File: src/rtl/unidade_busca_pkg.sv
// Shared definitions for the instruction fetch unit: fetch FSM encoding,
// default start address and the word shown on iin before anything is fetched.
package pkg_busca;

    typedef enum logic [1:0] {
        IDLE         = 2'd0,
        WAIT         = 2'd1,
        WAIT_DISCARD = 2'd2
    } estado_t;

    localparam logic [7:0]  RESET_PC_DEF = 8'h00;
    localparam logic [15:0] NOP          = 16'h0000;

endpackage

File: src/rtl/unidade_busca_fifo.sv
// Prefetch buffer: synchronous FIFO of {instruction, address} entries.
// Storage is plain registers; flush empties it in one cycle.
module fifo_busca #(
    parameter int WIDTH = 24,
    parameter int DEPTH = 2,
    localparam int PTR_W = $clog2(DEPTH),
    localparam int CNT_W = $clog2(DEPTH) + 1
) (
    input  logic             clk,
    input  logic             srst,
    input  logic             push,
    input  logic             pop,
    input  logic             flush,
    input  logic [WIDTH-1:0] wr_data,
    output logic [WIDTH-1:0] rd_data,
    output logic             full,
    output logic             empty,
    output logic [CNT_W-1:0] count
);

    logic [WIDTH-1:0] mem_reg [DEPTH];
    logic [PTR_W-1:0] wr_ptr_reg;
    logic [PTR_W-1:0] rd_ptr_reg;
    logic [CNT_W-1:0] count_reg;
    logic [DEPTH-1:0] wr_en;

    genvar gi;
    generate
        for (gi = 0; gi < DEPTH; gi++) begin : g_wr_en
            assign wr_en[gi] = push && (wr_ptr_reg == PTR_W'(gi));
        end
    endgenerate

    always_ff @(posedge clk) begin
        for (int i = 0; i < DEPTH; i++) begin
            if (wr_en[i]) begin
                mem_reg[i] <= wr_data;
            end
        end
    end

    // DEPTH is a power of two, so the pointers wrap on their own.
    always_ff @(posedge clk) begin
        if (srst || flush) begin
            wr_ptr_reg <= '0;
            rd_ptr_reg <= '0;
            count_reg  <= '0;
        end else begin
            if (push) begin
                wr_ptr_reg <= wr_ptr_reg + PTR_W'(1);
            end
            if (pop) begin
                rd_ptr_reg <= rd_ptr_reg + PTR_W'(1);
            end
            if (push && !pop) begin
                count_reg <= count_reg + CNT_W'(1);
            end else if (pop && !push) begin
                count_reg <= count_reg - CNT_W'(1);
            end
        end
    end

    assign rd_data = mem_reg[rd_ptr_reg];
    assign full    = (count_reg == CNT_W'(DEPTH));
    assign empty   = (count_reg == '0);
    assign count   = count_reg;

    a_no_overflow:  assert property (@(posedge clk) disable iff (srst) !(push && !pop && full));
    a_no_underflow: assert property (@(posedge clk) disable iff (srst) !(pop && empty));

endmodule

File: src/rtl/unidade_busca.sv
// Instruction fetch unit: owns the PC, fetches over a single-outstanding req/ack
// port into a prefetch FIFO and holds one instruction on iin until instr_done.
module unidade_busca
    import pkg_busca::*;
#(
    parameter int                ADDR_W     = 8,
    parameter int                DATA_W     = 16,
    parameter int                FIFO_DEPTH = 2,
    parameter logic [ADDR_W-1:0] RESET_PC   = ADDR_W'(RESET_PC_DEF)
) (
    input  logic              clock,
    input  logic              reset,
    output logic              mem_req,
    output logic [ADDR_W-1:0] mem_addr,
    input  logic              mem_ack,
    input  logic [DATA_W-1:0] mem_data,
    input  logic              pc_load,
    input  logic [ADDR_W-1:0] pc_value,
    input  logic              instr_done,
    output logic [DATA_W-1:0] iin,
    output logic              iin_valid,
    output logic [ADDR_W-1:0] pc_out
);

    localparam int ENTRY_W = DATA_W + ADDR_W;
    localparam int CNT_W   = $clog2(FIFO_DEPTH) + 1;

    estado_t           state_reg, state_next;
    logic [ADDR_W-1:0] pc_reg, pc_next;
    logic              mem_req_reg, mem_req_next;
    logic [ADDR_W-1:0] mem_addr_reg, mem_addr_next;
    logic [DATA_W-1:0] iin_reg, iin_next;
    logic              iin_valid_reg, iin_valid_next;
    logic [ADDR_W-1:0] pc_out_reg, pc_out_next;

    logic               fifo_push;
    logic               fifo_pop;
    logic               fifo_full;
    logic               fifo_empty;
    logic [CNT_W-1:0]   fifo_count;
    logic [ENTRY_W-1:0] fifo_head;
    logic               room_after_push;

    fifo_busca #(
        .WIDTH (ENTRY_W),
        .DEPTH (FIFO_DEPTH)
    ) u_fifo (
        .clk     (clock),
        .srst    (reset),
        .push    (fifo_push),
        .pop     (fifo_pop),
        .flush   (pc_load),
        .wr_data ({mem_data, mem_addr_reg}),
        .rd_data (fifo_head),
        .full    (fifo_full),
        .empty   (fifo_empty),
        .count   (fifo_count)
    );

    // The instruction register takes the head when it is free or being retired;
    // a redirect overrides both.
    assign fifo_pop        = !fifo_empty && (!iin_valid_reg || instr_done) && !pc_load;
    assign room_after_push = fifo_pop || (fifo_count < CNT_W'(FIFO_DEPTH - 1));

    always_comb begin
        state_next    = state_reg;
        pc_next       = pc_reg;
        mem_req_next  = mem_req_reg;
        mem_addr_next = mem_addr_reg;
        fifo_push     = 1'b0;

        case (state_reg)
            IDLE: begin
                if (pc_load) begin
                    pc_next = pc_value;
                end else if (!fifo_full) begin
                    state_next    = WAIT;
                    mem_req_next  = 1'b1;
                    mem_addr_next = pc_reg;
                end
            end

            WAIT: begin
                if (pc_load) begin
                    pc_next = pc_value;
                    if (mem_ack) begin
                        state_next   = IDLE;
                        mem_req_next = 1'b0;
                    end else begin
                        state_next = WAIT_DISCARD;
                    end
                end else if (mem_ack) begin
                    fifo_push = 1'b1;
                    pc_next   = pc_reg + ADDR_W'(1);
                    if (room_after_push) begin
                        mem_addr_next = pc_reg + ADDR_W'(1);
                    end else begin
                        state_next   = IDLE;
                        mem_req_next = 1'b0;
                    end
                end
            end

            WAIT_DISCARD: begin
                // The PC already points at the redirect target; only the
                // in-flight word has to be swallowed.
                if (pc_load) begin
                    pc_next = pc_value;
                end
                if (mem_ack) begin
                    state_next   = IDLE;
                    mem_req_next = 1'b0;
                end
            end

            default: begin
                state_next   = IDLE;
                mem_req_next = 1'b0;
            end
        endcase
    end

    always_comb begin
        iin_next       = iin_reg;
        iin_valid_next = iin_valid_reg;
        pc_out_next    = pc_out_reg;

        if (pc_load) begin
            iin_valid_next = 1'b0;
        end else if (fifo_pop) begin
            iin_next       = fifo_head[ENTRY_W-1:ADDR_W];
            pc_out_next    = fifo_head[ADDR_W-1:0];
            iin_valid_next = 1'b1;
        end else if (instr_done && iin_valid_reg) begin
            iin_valid_next = 1'b0;
        end
    end

    always_ff @(posedge clock) begin
        if (reset) begin
            state_reg     <= IDLE;
            pc_reg        <= RESET_PC;
            mem_req_reg   <= 1'b0;
            mem_addr_reg  <= RESET_PC;
            iin_reg       <= DATA_W'(NOP);
            iin_valid_reg <= 1'b0;
            pc_out_reg    <= RESET_PC;
        end else begin
            state_reg     <= state_next;
            pc_reg        <= pc_next;
            mem_req_reg   <= mem_req_next;
            mem_addr_reg  <= mem_addr_next;
            iin_reg       <= iin_next;
            iin_valid_reg <= iin_valid_next;
            pc_out_reg    <= pc_out_next;
        end
    end

    assign mem_req   = mem_req_reg;
    assign mem_addr  = mem_addr_reg;
    assign iin       = iin_reg;
    assign iin_valid = iin_valid_reg;
    assign pc_out    = pc_out_reg;

endmodule

File: config.mk
export PLATFORM = ihp-sg13g2
export DESIGN_NAME = unidade_busca
export DESIGN_NICKNAME = d
export VERILOG_FILES = /design/src/rtl/unidade_busca_pkg.sv /design/src/rtl/unidade_busca_fifo.sv /design/src/rtl/unidade_busca.sv
export SDC_FILE = /design/constraint.sdc
export NUM_CORES = 1
export LEC_CHECK = 0
export BUFFER_PORTS_ARGS = -buffer_cell sg13g2_buf_2
export CAP_MARGIN = 30
export CORE_ASPECT_RATIO = 1.1
export CORE_MARGIN = 20
export CORE_UTILIZATION = 45
export CTS_CLUSTER_SIZE = 5
export DETAILED_ROUTE_END_ITERATION = 6
export PLACE_DENSITY = 0.67
export SETUP_SLACK_MARGIN = 0.2
export SLEW_MARGIN = 10
export SYNTH_ARGS = -nofsm -noshare
export SYNTH_HDL_FRONTEND = slang
export SYNTH_SLANG_ARGS = --single-unit
File: constraint.sdc
create_clock -name clock -period 1.45 [get_ports clock]
set_input_delay 0.145 -clock clock [delete_from_list [all_inputs] [get_ports clock]]
set_output_delay 0.145 -clock clock [all_outputs]
set_load 0.01 [all_outputs]
; ---- Word-level counts from Yosys, hierarchy flattened
; Memories as Yosys holds them, arrays and structs flattened. A register that Yosys moved wholly into a read port is not among the register bits.
; Cells that the tools add are included.
[totals]
in_bits = 29
n_memories = 1
reg_bits = 24
mem_bits_rw = 48
elab_cells = 97
out_inout_bits = 34
[memory_table]
columns = name, words, width, rd, rd_clocked_by_memory_dff, write_ports, line_no
row1 = u_fifo.mem_reg, 2, 24, 1, 1, 1, unidade_busca_fifo.sv:21  ; logic [WIDTH-1:0] mem_reg [DEPTH];
[op_classes]
eq_ne = 12
reduce_logical = 29
bitwise_logic = 2
addsub = 5
order_cmp = 1
mux = 39
[ops]
columns = cell, count
row1 = $mux 8, 8
row2 = $pmux 8 s2, 2
row3 = $mux 24, 1
row4 = $reduce_or 24->1, 1
row5 = $mux 2, 9
row6 = $mux 1, 17
row7 = $ne 2x2->1 const B, 6
row8 = $add 8x1->8 const B, 1
row9 = $reduce_bool 2->1, 4
row10 = $logic_and 1x1->1, 7
row11 = $ne 3x3->1 const B, 2
row12 = $pmux 2 s3, 1
row13 = $reduce_and 6->1, 1
row14 = $logic_not 1->1, 5
row15 = $reduce_and 5->1, 1
row16 = $eq 2x2->1 const B, 2
row17 = $logic_not 2->1, 2
row18 = $reduce_and 4->1, 1
row19 = $reduce_or 2->1, 2
row20 = $logic_or 1x1->1, 3
row21 = $pmux 1 s3, 1
row22 = $reduce_and 3->1, 1
row23 = $add 1x1->1 const B, 2
row24 = $add 2x1->2 const B, 1
row25 = 6 further kinds, 7

; ---- Depth between registers and ports, before layout
; Gate-level depths: netlist of the first run.
[depth]
ltp_word = 9
depth_mapped = 8
depth_no_buf = 5

; ---- By module
; Synthesis of the first run repeated with hierarchy kept, for this count alone.
[unflattened]
hier_cells = 403
hier_area_um2 = 8315.2
[by_module_without_submodules]
columns = module, cells_each, n_inst, seq_area_each_um2, area_per_inst_um2
row1 = fifo_busca, 153, 1, 2596.4, 4233.0
row2 = unidade_busca, 250, 1, 2155.5, 4082.2

; ---- Worst setup path before layout of the first run
; OpenSTA, ideal clock, no wires.
[synth_timing]
path_type = reg-to-reg
start = register state_reg[0]
end = memory u_fifo.mem_reg[0][0]
arrival_time_ns = 1.082
path_buffers = 2
required_ns = 1.328
setup_ns = 0.122
stages_incl_launch_ff = 7
slack_ns = 0.246
period_less_slack_ns = 1.204
cell_sequence = dfrbpq_1 > buf_16 > nor2b_2 > nand3_1 > nor2_2 > buf_8 > mux2_1
[synth_via]
elab_chain_len = 7
word_cells_on_any_way = 11
cone_classes = 1 x eq/ne / 7 x mux / 3 x reduce/logical
[synth_rtl]
columns = item, line_no
row1 = from (decl), unidade_busca.sv:28  ; estado_t state_reg, state_next;
row2 = from (signal assigned), unidade_busca.sv:149  ; state_reg <= state_next;
row3 = $eq 2x1->1 (*), unidade_busca.sv:72  ; case (state_reg)
row4 = $mux 1 (*), unidade_busca.sv:72
row5 = $logic_and 1x1->1, unidade_busca_fifo.sv:30  ; assign wr_en[gi] = push && (wr_ptr_reg == PTR_W'(gi));
row6 = $mux 1, unidade_busca_fifo.sv:36  ; if (wr_en[i]) begin
row7 = $mux 1 (implied by the code), unidade_busca_fifo.sv:37  ; mem_reg[i] <= wr_data;
row8 = $reduce_or 24->1 (no source line), -
row9 = $mux 1 (no source line), -
row10 = to (decl), unidade_busca_fifo.sv:21
; Mark *: on every way between the ends. The rest lies on a longest branch, timed or not.

; ---- Final worst setup path of the first run
[layout_timing]
start = register state_reg[1]
end = register mem_addr_reg[3], in the netlist mem_addr[3]
[layout_via]
elab_chain_len = 3
word_cells_on_any_way = 10
cone_classes = 6 x eq/ne / 1 x mux / 3 x reduce/logical
[layout_rtl]
columns = item, line_no
row1 = $eq 2x1->1 / $logic_not 2->1 (equally long branches), unidade_busca.sv:72
row2 = $ne 2x2->1 (no source line) / $reduce_bool 2->1 (equally long branches), -
row3 = $reduce_and 6->1 (no source line), -
row4 = to (signal assigned), unidade_busca.sv:152  ; mem_addr_reg <= mem_addr_next;
row5 = to (decl), unidade_busca.sv:31  ; logic [ADDR_W-1:0] mem_addr_reg, mem_addr_next;
; Several ways; a longest one is shown, not always the timed one.
; A chain may end at the register's enable or synchronous reset.

==> results.yml, run 1 <==
run_status:
  status: "complete, but fails checks"
  violations: "fanout limit"
clocking:
  cts_tree: "done"
  root_buffer: "buf_4"
  path_clk_slew_ps: 30
  clock_latency_ps: 340
  clock_path_buffers: 2
  cts.sinks: 96
  cts_buffers: 17
  htreeDepth: 4
worst_hold_path:
  hold_path.class: "in -> reg"
  hold_path_startpoint: "mem_data[11]"
  hold-path-endpoint: "u_fifo.mem_reg[1][19]"
  holdPathStages: 2
worst_setup_path:
  crit_arrival_ps: 1360
  worst_ep_required_time_ps: 1650
  r2r-end: "mem_addr[3]"
  end_kind: "flop"
  crit_family: "simple AND/OR/NAND/NOR gates"
  ff2ff_path_depth: 6
  slowest_delay_ps: 240
  cp_max_fo: 8
  crit_slowest_cell: "dfrbpq_1"
  path_class: "reg -> reg"
  r2r_slack_ps: 290
  path_buf_inv: 1
  reg2reg_from: "state_reg[1]"
  crit_path_start_kind: "flop"
  crit_chain: "nand2b_1 > nor3_2 > a21oi_2 > buf_1 > nor2b_1 > nor3_1"
synth:
  synthFlopType: "dfrbpq_1"
  ys_seq_area_share_pct: 56.7
  synth_top_area_share_pct: 56.7
  netlist_instances: 441
  synth.avg_cell_area_um2: 18.8
  yosysTopAreaCell: "dfrbpq_1"
  synth-seq-cells: 96
  ys_top_cells_by_area: "dfrbpq_1 57%, mux2_1 11%, nor2_1 4.4%"
  ys_warn_count: 1
  ys_types: 32
  syn_area_mm2: 0.00829
layout:
  drive_above_1_share_pct: 15.3
  nets: 683
  fillCellCount: 948
  largest_reg_flops: 48
  final_area_mm2: 0.0103
  area_growth_pct: 24.2
  diodes: 0
sta:
  rsz0062_at_grt: "yes"
  max_freq_mhz: 861
  layout_setup_ws_ps: 289
  fin_crit_ps: 1160
  fin_setup_tns_ps: 0
  fin_crit_sh_pct: 80.1
  fin_skew_ps: 5.47
  slew_violations: 0
  worst_pin_slew_ps: 204
  hold_viol_final: 0
  drv_fanout: 1
  setup_viol: 0
  max_slew_margin_pct: 91.9
floorplan:
  initial_core_util_pct: 47.2
  ios: 63
  die_h_um: 182
  die_w_um: 169
  dieArea_mm2: 0.0309
  fp.coreArea_mm2: 0.0176
  rows: 36
  tapCellCount: 0
detailed_routing:
  wl_per_cell_um: 21.1
  drtIter0Drc: 124
  viasPerCell: 5.22
  first_pass_iters: 4
  num_vias: 3405
  routed_wl_um: 13700
  drc: 0
  antenna_left: 0
power_and_ir_drop:
  p_leak_nw: 508
  power.total_mw: 6.02
  vdd_drop_max_mv: 5.64
  p_per_area_mw_per_mm2: 584
placement:
  preCtsSetupSlack_ps: 161
  dp_hpwl_um: 10700
  dpl_cell_area_mm2: 0.00952
  place.gp.congestion: 0.498
  io_buffers: 62
grt:
  grtUsageTotal_pct: 6.13
  grt_pass1_wl_um: 21400
  overflow: 0
  grt_max_degree: 17
  grt_pass1_vias: 3480
  antenna_found_initial: 0
run:
  maxCapViolations: 0
power by group:
| group | internal [mW] | total [mW] | switching (mW) |
|---|---|---|---|
| Sequential | 3.92 | 4.01 | 0.0962 |
| Combinational | 0.321 | 0.564 | 0.243 |
| Clock | 0.832 | 1.44 | 0.605 |
| Total | 5.07 | 6.02 | 0.944 |
layout make-up:
cell class	instances	area, um2	area share [%]
flip-flops and latches	96	4700	45.7
multi-input cells	301	3200	31.0
repair buffers	135	1280	12.4
tie cells	96	697	6.76
clock buffers	17	392	3.80
inverters	7	38.1	0.370
cells by family (layout without fill, tap and decap cells):
family | Yosys count | in the layout | share of synthesized area, %
AND/OR/NAND/NOR | 154 | 154 | 15.5
AO/OA/AOI/OAI | 86 | 86 | 9.86
XOR/XNOR | 10 | 10 | 1.75
other | 1 | 96 | 0.0875
buffers and inverters | 43 | 159 | 4.94
multiplexers | 51 | 51 | 11.2
flip-flops | 96 | 96 | 56.7
synth_stat cells (2+ instances only):
library cell  instances
a21o_1                4
a21oi_1              34
a22oi_1               7
buf_1                25
buf_2                 5
buf_4                 2
buf_8                 3
dfrbpq_1             96
inv_1                 7
mux2_1               51
nand2_1              31
nand2b_1              2
nand3_1               3
nor2_1               50
nor2b_1              37
nor3_1               16
nor4_1                6
o21ai_1              39
or2_1                 2
xnor2_1               8
xor2_1                2
worst register-to-register path: cells and delay by family, from the launching register on:
| kind | cells | stage delay, ps |
|---|---|---|
| flops | 1 | 240 |
| compound gates | 1 | 140 |
| simple gates | 4 | 500 |
| buf+inv | 1 | 150 |
metrics by stage:
stage | cells | hold WS (ps) | utilization, %
2_1_floorplan | 536 | 204 | -
3_3_place_gp | 609 | 307 | 54.2
3_5_place_dp | 609 | 307 | 54.2
4_1_cts | 638 | 0.563 | 57.6
5_1_grt | 652 | 4.29 | 58.6
6_report | 652 | 24.6 | 58.6
worst max path at each step:
stage | from | endpoint | slack (ps) | cells after the start
global placement | pc_load | u_fifo.mem_reg[0][11] | 240 | 6
global route | state_reg[0] | pc_reg[1] | 170 | 7
finish | state_reg[1] | mem_addr[3] | 290 | 6
CTS | state_reg[1] | pc_reg[1] | 200 | 6
detailed placement | pc_load | u_fifo.mem_reg[0][22] | 160 | 6
floorplan | state_reg[0] | u_fifo.mem_reg[0][0] | 250 | 6
cells in the final DEF (no fill, tap or decap), types with 5 or more instances in the layout:
master	n
nand2_1	29
a21oi_1	34
nor2b_1	37
dfrbpq_1	96
buf_8	16
tiehi	96
a22oi_1	7
inv_1	7
buf_2	74
o21ai_1	39
mux2_1	51
buf_1	43
dlygate4sd3_1	17
nor3_1	16
nor2_1	49
nor4_1	5
xnor2_1	8
per-layer routing:
metal / routed length, um / GRT usage, % / part of all wire (%) / vias up
Metal2: 7680 / 15.6 / 56 / 1455
Metal1: - / - / - / 1909
Metal4: 176 / 0 / 1.3 / 0
Metal3: 5870 / 9.58 / 43 / 41
Metal5: 0 / 0 / 0 / -
what timing repair did:
item	in CTS	in global routing
hold endpoints to repair	25	9
setup buffers	0	9
pin swaps	0	5
setup endpoints to repair	13	70
hold buffers	12	5
gates resized for setup	3	10
No activity file was read; power rests on OpenSTA's default activity.
==> run 2: changes to the inputs <==
--- a/config.mk
+++ b/config.mk
@@ -5,6 +5,7 @@
 export SDC_FILE = /design/constraint.sdc
 export NUM_CORES = 1
 export LEC_CHECK = 0
+export ABC_AREA = 1
 export BUFFER_PORTS_ARGS = -buffer_cell sg13g2_buf_2
 export CAP_MARGIN = 30
 export CORE_ASPECT_RATIO = 1.1
@@ -12,7 +13,7 @@
 export CORE_UTILIZATION = 45
 export CTS_CLUSTER_SIZE = 5
 export DETAILED_ROUTE_END_ITERATION = 6
-export PLACE_DENSITY = 0.67
+export PLACE_DENSITY = 0.68
 export SETUP_SLACK_MARGIN = 0.2
 export SLEW_MARGIN = 10
 export SYNTH_ARGS = -nofsm -noshare
==> constraint.sdc (replaced) <==
create_clock -name clock -period 1.1 [get_ports clock]
set_input_delay 0.11 -clock clock [delete_from_list [all_inputs] [get_ports clock]]
set_output_delay 0.11 -clock clock [all_outputs]
set_load 0.01 [all_outputs]
==> run 2 against run 1 <==
Compared with the run above: the run still ends with fanout limit unresolved; non-clock buffer count increased by 40; clock-buffer cell count rose by 15; clock skew down 1.1 ps; highest routed layer is now Metal5; sequential share of layout area shrank 5.9 points; total power increased by 42%; register-to-register slack worse by 240 ps; flip-flop and latch count stayed put; fmax increased by 10%; sequential power up 34%; utilization increased by 10 points; critical endpoint is now mem_addr[4]; cell count is 17% higher; via count rose by 14%.
==> results.yml, run 2 <==
placement:
  dpl_cell_area_mm2: 0.00952
  dp_hpwl_um: 11000
  io_buffers: 62
  place.gp.congestion: 0.522
  preCtsSetupSlack_ps: -10.7
sta:
  fin_skew_ps: 4.39
  max_freq_mhz: 949
  fin_crit_ps: 1050
  slew_violations: 0
  fin_crit_sh_pct: 95.8
  hold_viol_final: 0
  drv_fanout: 1
  fin_setup_tns_ps: 0
  layout_setup_ws_ps: 46.2
  setup_viol: 0
  max_slew_margin_pct: 90.6
  worst_pin_slew_ps: 236
  rsz0062_at_grt: "yes"
synth:
  netlist_instances: 485
  ys_top_cells_by_area: "dfrbpq_1 59%, a21oi_1 12%, o21ai_1 7.6%"
  synth-seq-cells: 96
  ys_warn_count: 1
  synth_common_cells: "104 x a21oi_1, 96 x dfrbpq_1, 67 x o21ai_1, 48 x nand2_1, 43 x inv_1"
  ys_seq_area_share_pct: 59.0
  syn_area_mm2: 0.00797
  yosysTopAreaCell: "dfrbpq_1"
  synth.avg_cell_area_um2: 16.4
  yosysMostFrequentCell: "a21oi_1"
  ys_types: 25
  synthFlopType: "dfrbpq_1"
  synth_top_area_share_pct: 59.0
power_and_ir_drop:
  seqPwrFrac_pct: 63.2
  p_per_area_mw_per_mm2: 719
  vdd_drop_max_mv: 12.2
  power.switching_mw: 1.53
  p_sw_share_pct: 18.0
  p_leak_nw: 433
  p_int_mw: 6.99
  p_clk_share_pct: 25.1
  power.total_mw: 8.52
  pwr-share-comb_pct: 11.6
detailed_routing:
  drc: 0
  wl_per_cell_um: 20.7
  route.metal4.wl_um: 259
  num_vias: 3892
  drtIter0Drc: 160
  viasPerCell: 5.12
  antenna_left: 0
  metal2Wirelength_um: 9170
  routed_wl_um: 15700
  wl_metal3_um: 6300
  first_pass_iters: 4
worst_setup_path:
  slowest_delay_ps: 220
  cp_max_fo: 6
  worst_ep_required_time_ps: 1320
  crit_arrival_ps: 1280
  crit_path_start_kind: "flop"
  crit_slowest_cell: "dfrbpq_2"
  crit_chain: "nand2_2 > nor2_2 > nand2_2 > nand2_1 > nand2_2 > buf_2 > nor3_1 > nor2_1"
  end_kind: "flop"
  cp_common_cell: "nand2_2"
  path_class: "reg -> reg"
grt:
  grt_pass1_vias: 4047
  overflow: 0
  antenna_found_initial: 0
  grt_max_degree: 17
  grt_pass1_wl_um: 24500
  grtUsageTotal_pct: 7.08
clocking:
  clock_path_buffers: 2
  htreeDepth: 4
  cts_buffers: 17
  clock_latency_ps: 340
  cts_tree: "done"
  path_clk_slew_ps: 40
  cts.sinks: 96
  root_buffer: "buf_4"
layout:
  final_common_cell: "tiehi"
  multi_input_area_mm2: 0.00308
  largest_reg_flops: 48
  final_area_mm2: 0.0119
  fin_util_pct: 69.0
  seq_area_mm2: 0.00471
  final_cell_mix: "96 x tiehi, 90 x dfrbpq_1, 75 x a21oi_1"
  fillCellCount: 800
  nets: 776
  diodes: 0
  area_growth_pct: 48.8
  drive_above_1_share_pct: 27.4
floorplan:
  die_w_um: 167
  ios: 63
  initial_core_util_pct: 46.4
  rows: 36
  tapCellCount: 0
  fp.coreArea_mm2: 0.0172
  dieArea_mm2: 0.0300
  die_h_um: 180
run_status:
  status: "complete, but fails checks"
  violations: "fanout limit"
worst_hold_path:
  hold_path.class: "in -> reg"
run:
  maxCapViolations: 0
## run 2: changes by cell type in the layout (fill, tap and decap cells not counted), sizes merged, moves of 21 or more
cell / before / now
a21oi: 35 / 104
buf: 135 / 181
inv: 7 / 45
mux2: 51 / 1
nand2: 31 / 52
o21ai: 39 / 67
## run 2: logic make-up (layout without fill, tap and decap cells)
family | count (synthesis) | count (layout) | synth area share [%]
XOR/XNOR | 5 | 5 | 0.911
other | 1 | 96 | 0.0911
multiplexers | 1 | 1 | 0.228
buffers and inverters | 72 | 252 | 5.90
flip-flops | 96 | 96 | 59.0
AO/OA/AOI/OAI | 175 | 175 | 20.1
AND/OR/NAND/NOR | 135 | 135 | 13.7
## run 2: area by class of cell
class                      instances  share of cell area [%]
sequential                        96                    39.8
multi-input combinational        316                    25.9
timing repair buffer             175                    22.0
tie                               96                    5.88
clock buffer                      32                    4.22
inverter                          45                    2.22
## run 2: layer usage
metal	part of all wire, %	track usage (%)	vias to the layer above
Metal1	-	-	2144
Metal2	58	18.9	1698
Metal3	40	10.4	48
Metal4	1.6	0.140	2
Metal5	0.044	0	-
## run 2: power by group through the flow
stage	Clock [mW]	Sequential (mW)	Combinational [mW]
3_3_place_gp	0	5.42	0.738
3_5_place_dp	0	5.43	0.761
5_1_grt	2.31	5.42	1.10
4_1_cts	2.19	5.38	0.925
2_1_floorplan	0	5.40	0.518
6_report	2.14	5.39	0.989
## run 2: worst max-delay path: cells and delay by family (launching register included)
family	cells	cell delay, ps
AND/OR/NAND/NOR	7	610
flip-flops	1	220
buffers and inverters	1	120
## run 2: timing repair
action,in CTS,in global routing
hold endpoints to repair,42,0
gates resized for setup,99,55
setup buffers,19,14
hold buffers,26,0
setup endpoints to repair,92,94
pin swaps,15,17
## run 2: worst paths after layout
path         depth (start not counted)            startpoint                    to  slack (ps)
max reg2reg                          8          state_reg[0]           mem_addr[4]          50
min                                  3            instr_done             iin_valid          20
max                                  8          state_reg[0]           mem_addr[4]          50
min reg2reg                          2  u_fifo.mem_reg[0][2]  u_fifo.mem_reg[0][2]         290
## run 2: stage by stage
stage | hold WS (ps) | cells
2_1_floorplan | 170 | 580
3_3_place_gp | 266 | 669
3_5_place_dp | 266 | 669
4_1_cts | 20.5 | 746
5_1_grt | 19.2 | 760
6_report | 21.8 | 760
==> run 3: changes to the inputs <==
--- a/config.mk
+++ b/config.mk
@@ -9,11 +9,11 @@
 export BUFFER_PORTS_ARGS = -buffer_cell sg13g2_buf_2
 export CAP_MARGIN = 30
 export CORE_ASPECT_RATIO = 1.1
-export CORE_MARGIN = 20
-export CORE_UTILIZATION = 45
+export CORE_MARGIN = 30
+export CORE_UTILIZATION = 43
 export CTS_CLUSTER_SIZE = 5
 export DETAILED_ROUTE_END_ITERATION = 6
-export PLACE_DENSITY = 0.68
+export PLACE_DENSITY = 0.65
 export SETUP_SLACK_MARGIN = 0.2
 export SLEW_MARGIN = 10
 export SYNTH_ARGS = -nofsm -noshare
==> run 3 against run 2 <==
Compared with the run above: the run still ends with fanout limit unresolved; final area rose by 5.5%; cell count is 2.0% higher; sequential power about the same; clock skew rose by 15 ps; flip-flop and latch count unchanged; wire length grew 10%; critical path type unchanged; largest power group unchanged; highest routed layer unchanged.
==> results.yml, run 3 (synthesized netlist as in run 2, its figures left out) <==
run_status:
  status: "complete, but fails checks"
  violations: "fanout limit"
sta:
  holdWs_ps: 14.8
  slew_violations: 0
  drv_fanout: 1
  fin_setup_tns_ps: 0
  rsz0062_at_grt: "yes"
  fin_crit_sh_pct: 97.6
  setup_viol: 0
  max_freq_mhz: 931
  max_slew_margin_pct: 91.6
  fin_skew_ps: 19.6
  worst_pin_slew_ps: 210
  hold_viol_final: 0
  fin_crit_ps: 1070
layout:
  nets: 791
  largest_reg_flops: 48
  final_common_cell: "tiehi"
  diodes: 0
  final_area_mm2: 0.0125
  area_growth_pct: 57.0
  fillCellCount: 821
  final_cell_mix: "96 x tiehi, 93 x dfrbpq_1, 76 x a21oi_1, 76 x buf_2, 67 x o21ai_1"
  drive_above_1_share_pct: 29.4
  fin_util_pct: 69.3
clocking:
  path_clk_slew_ps: 30
  cts_buffers: 17
  root_buffer: "buf_8"
  clock_path_buffers: 2
  htreeDepth: 4
  cts_tree: "done"
  cts.sinks: 96
  clock_latency_ps: 310
worst_setup_path:
  path_class: "reg -> reg"
  crit_path_start_kind: "flop"
  worst_ep_required_time_ps: 1280
  crit_arrival_ps: 1250
  cp_max_fo: 6
  end_kind: "flop"
power_and_ir_drop:
  p_leak_nw: 465
  p_per_area_mw_per_mm2: 784
  vdd_drop_max_mv: 11.3
placement:
  place.gp.congestion: 0.500
  io_buffers: 62
  dp_hpwl_um: 11600
  dpl_cell_area_mm2: 0.00961
floorplan:
  tapCellCount: 0
  initial_core_util_pct: 44.1
  die_w_um: 190
  rows: 37
  dieArea_mm2: 0.0385
  ios: 63
  fp.coreArea_mm2: 0.0181
  die_h_um: 203
grt:
  grt_pass1_wl_um: 26200
  grt_max_degree: 17
  overflow: 0
  antenna_found_initial: 0
  grt_pass1_vias: 4136
  grtUsageTotal_pct: 5.89
detailed_routing:
  num_vias: 4043
  drtIter0Drc: 241
  antenna_left: 0
  routed_wl_um: 17400
  first_pass_iters: 4
  wl_per_cell_um: 22.4
  viasPerCell: 5.22
  drc: 0
worst_hold_path:
  hold_path.class: "in -> reg"
run:
  maxCapViolations: 0
run 3: path summary, 6_finish.rpt:
path	from	end	slack (ps)	cells past startpoint
worst max-delay path	state_reg[1]	u_fifo.mem_reg[0][20]	30	10
worst min-delay path	mem_data[6]	u_fifo.mem_reg[1][14]	10	3
worst max register to register	state_reg[1]	u_fifo.mem_reg[0][20]	30	10
worst min register to register	u_fifo.mem_reg[0][3]	u_fifo.mem_reg[0][3]	290	2
run 3: per-stage QoR:
stage / cells / setup slack (ps) / total power [mW]
finish: 775 / 26.0 / 9.81
global route: 775 / -39.3 / 10.1
CTS: 756 / 85.2 / 9.76
detailed placement: 669 / 12.5 / 6.17
global placement: 669 / 64.8 / 6.15
floorplan: 580 / 109 / 5.91
run 3: critical path: stages (launching register included):
cell      delay (ps)
dfrbpq_1         180
inv_2             40
nand2_2           60
nor2_2            90
nand2_2          110
inv_2             50
nand2_2           90
buf_8            120
buf_16            80
buf_8             70
o21ai_1           80
run 3: report_power, final:
part | total (mW) | switching [mW] | internal, mW
sequential | 5.40 | 0.150 | 5.25
clock | 3.40 | 1.07 | 2.33
combinational | 1.01 | 0.506 | 0.506
total | 9.81 | 1.73 | 8.08
run 3: per-layer routing:
layer	wire length [um]	GRT usage [%]
Metal5	51	0
Metal4	538	0.182
Metal3	6590	8.60
Metal2	10200	15.6
run 3: final cells by class:
| type | count | area (um2) | share of cell area (%) |
|---|---|---|---|
| Timing Repair Buffer | 190 | 2840 | 22.7 |
| Multi-Input combinational cell | 316 | 3120 | 25.0 |
| Inverter | 45 | 279 | 2.23 |
| Tie cell | 96 | 697 | 5.57 |
| Sequential cell | 96 | 4710 | 37.6 |
| Clock buffer | 32 | 858 | 6.86 |
run 3: repair_timing:
| action | CTS | global route |
|---|---|---|
| resized for setup | 107 | 63 |
| hold buffers | 18 | 0 |
| hold endpoints to repair | 24 | 0 |
| endpoints found under the setup margin | 92 | 93 |
| setup buffers | 37 | 19 |
| pin swaps | 18 | 26 |
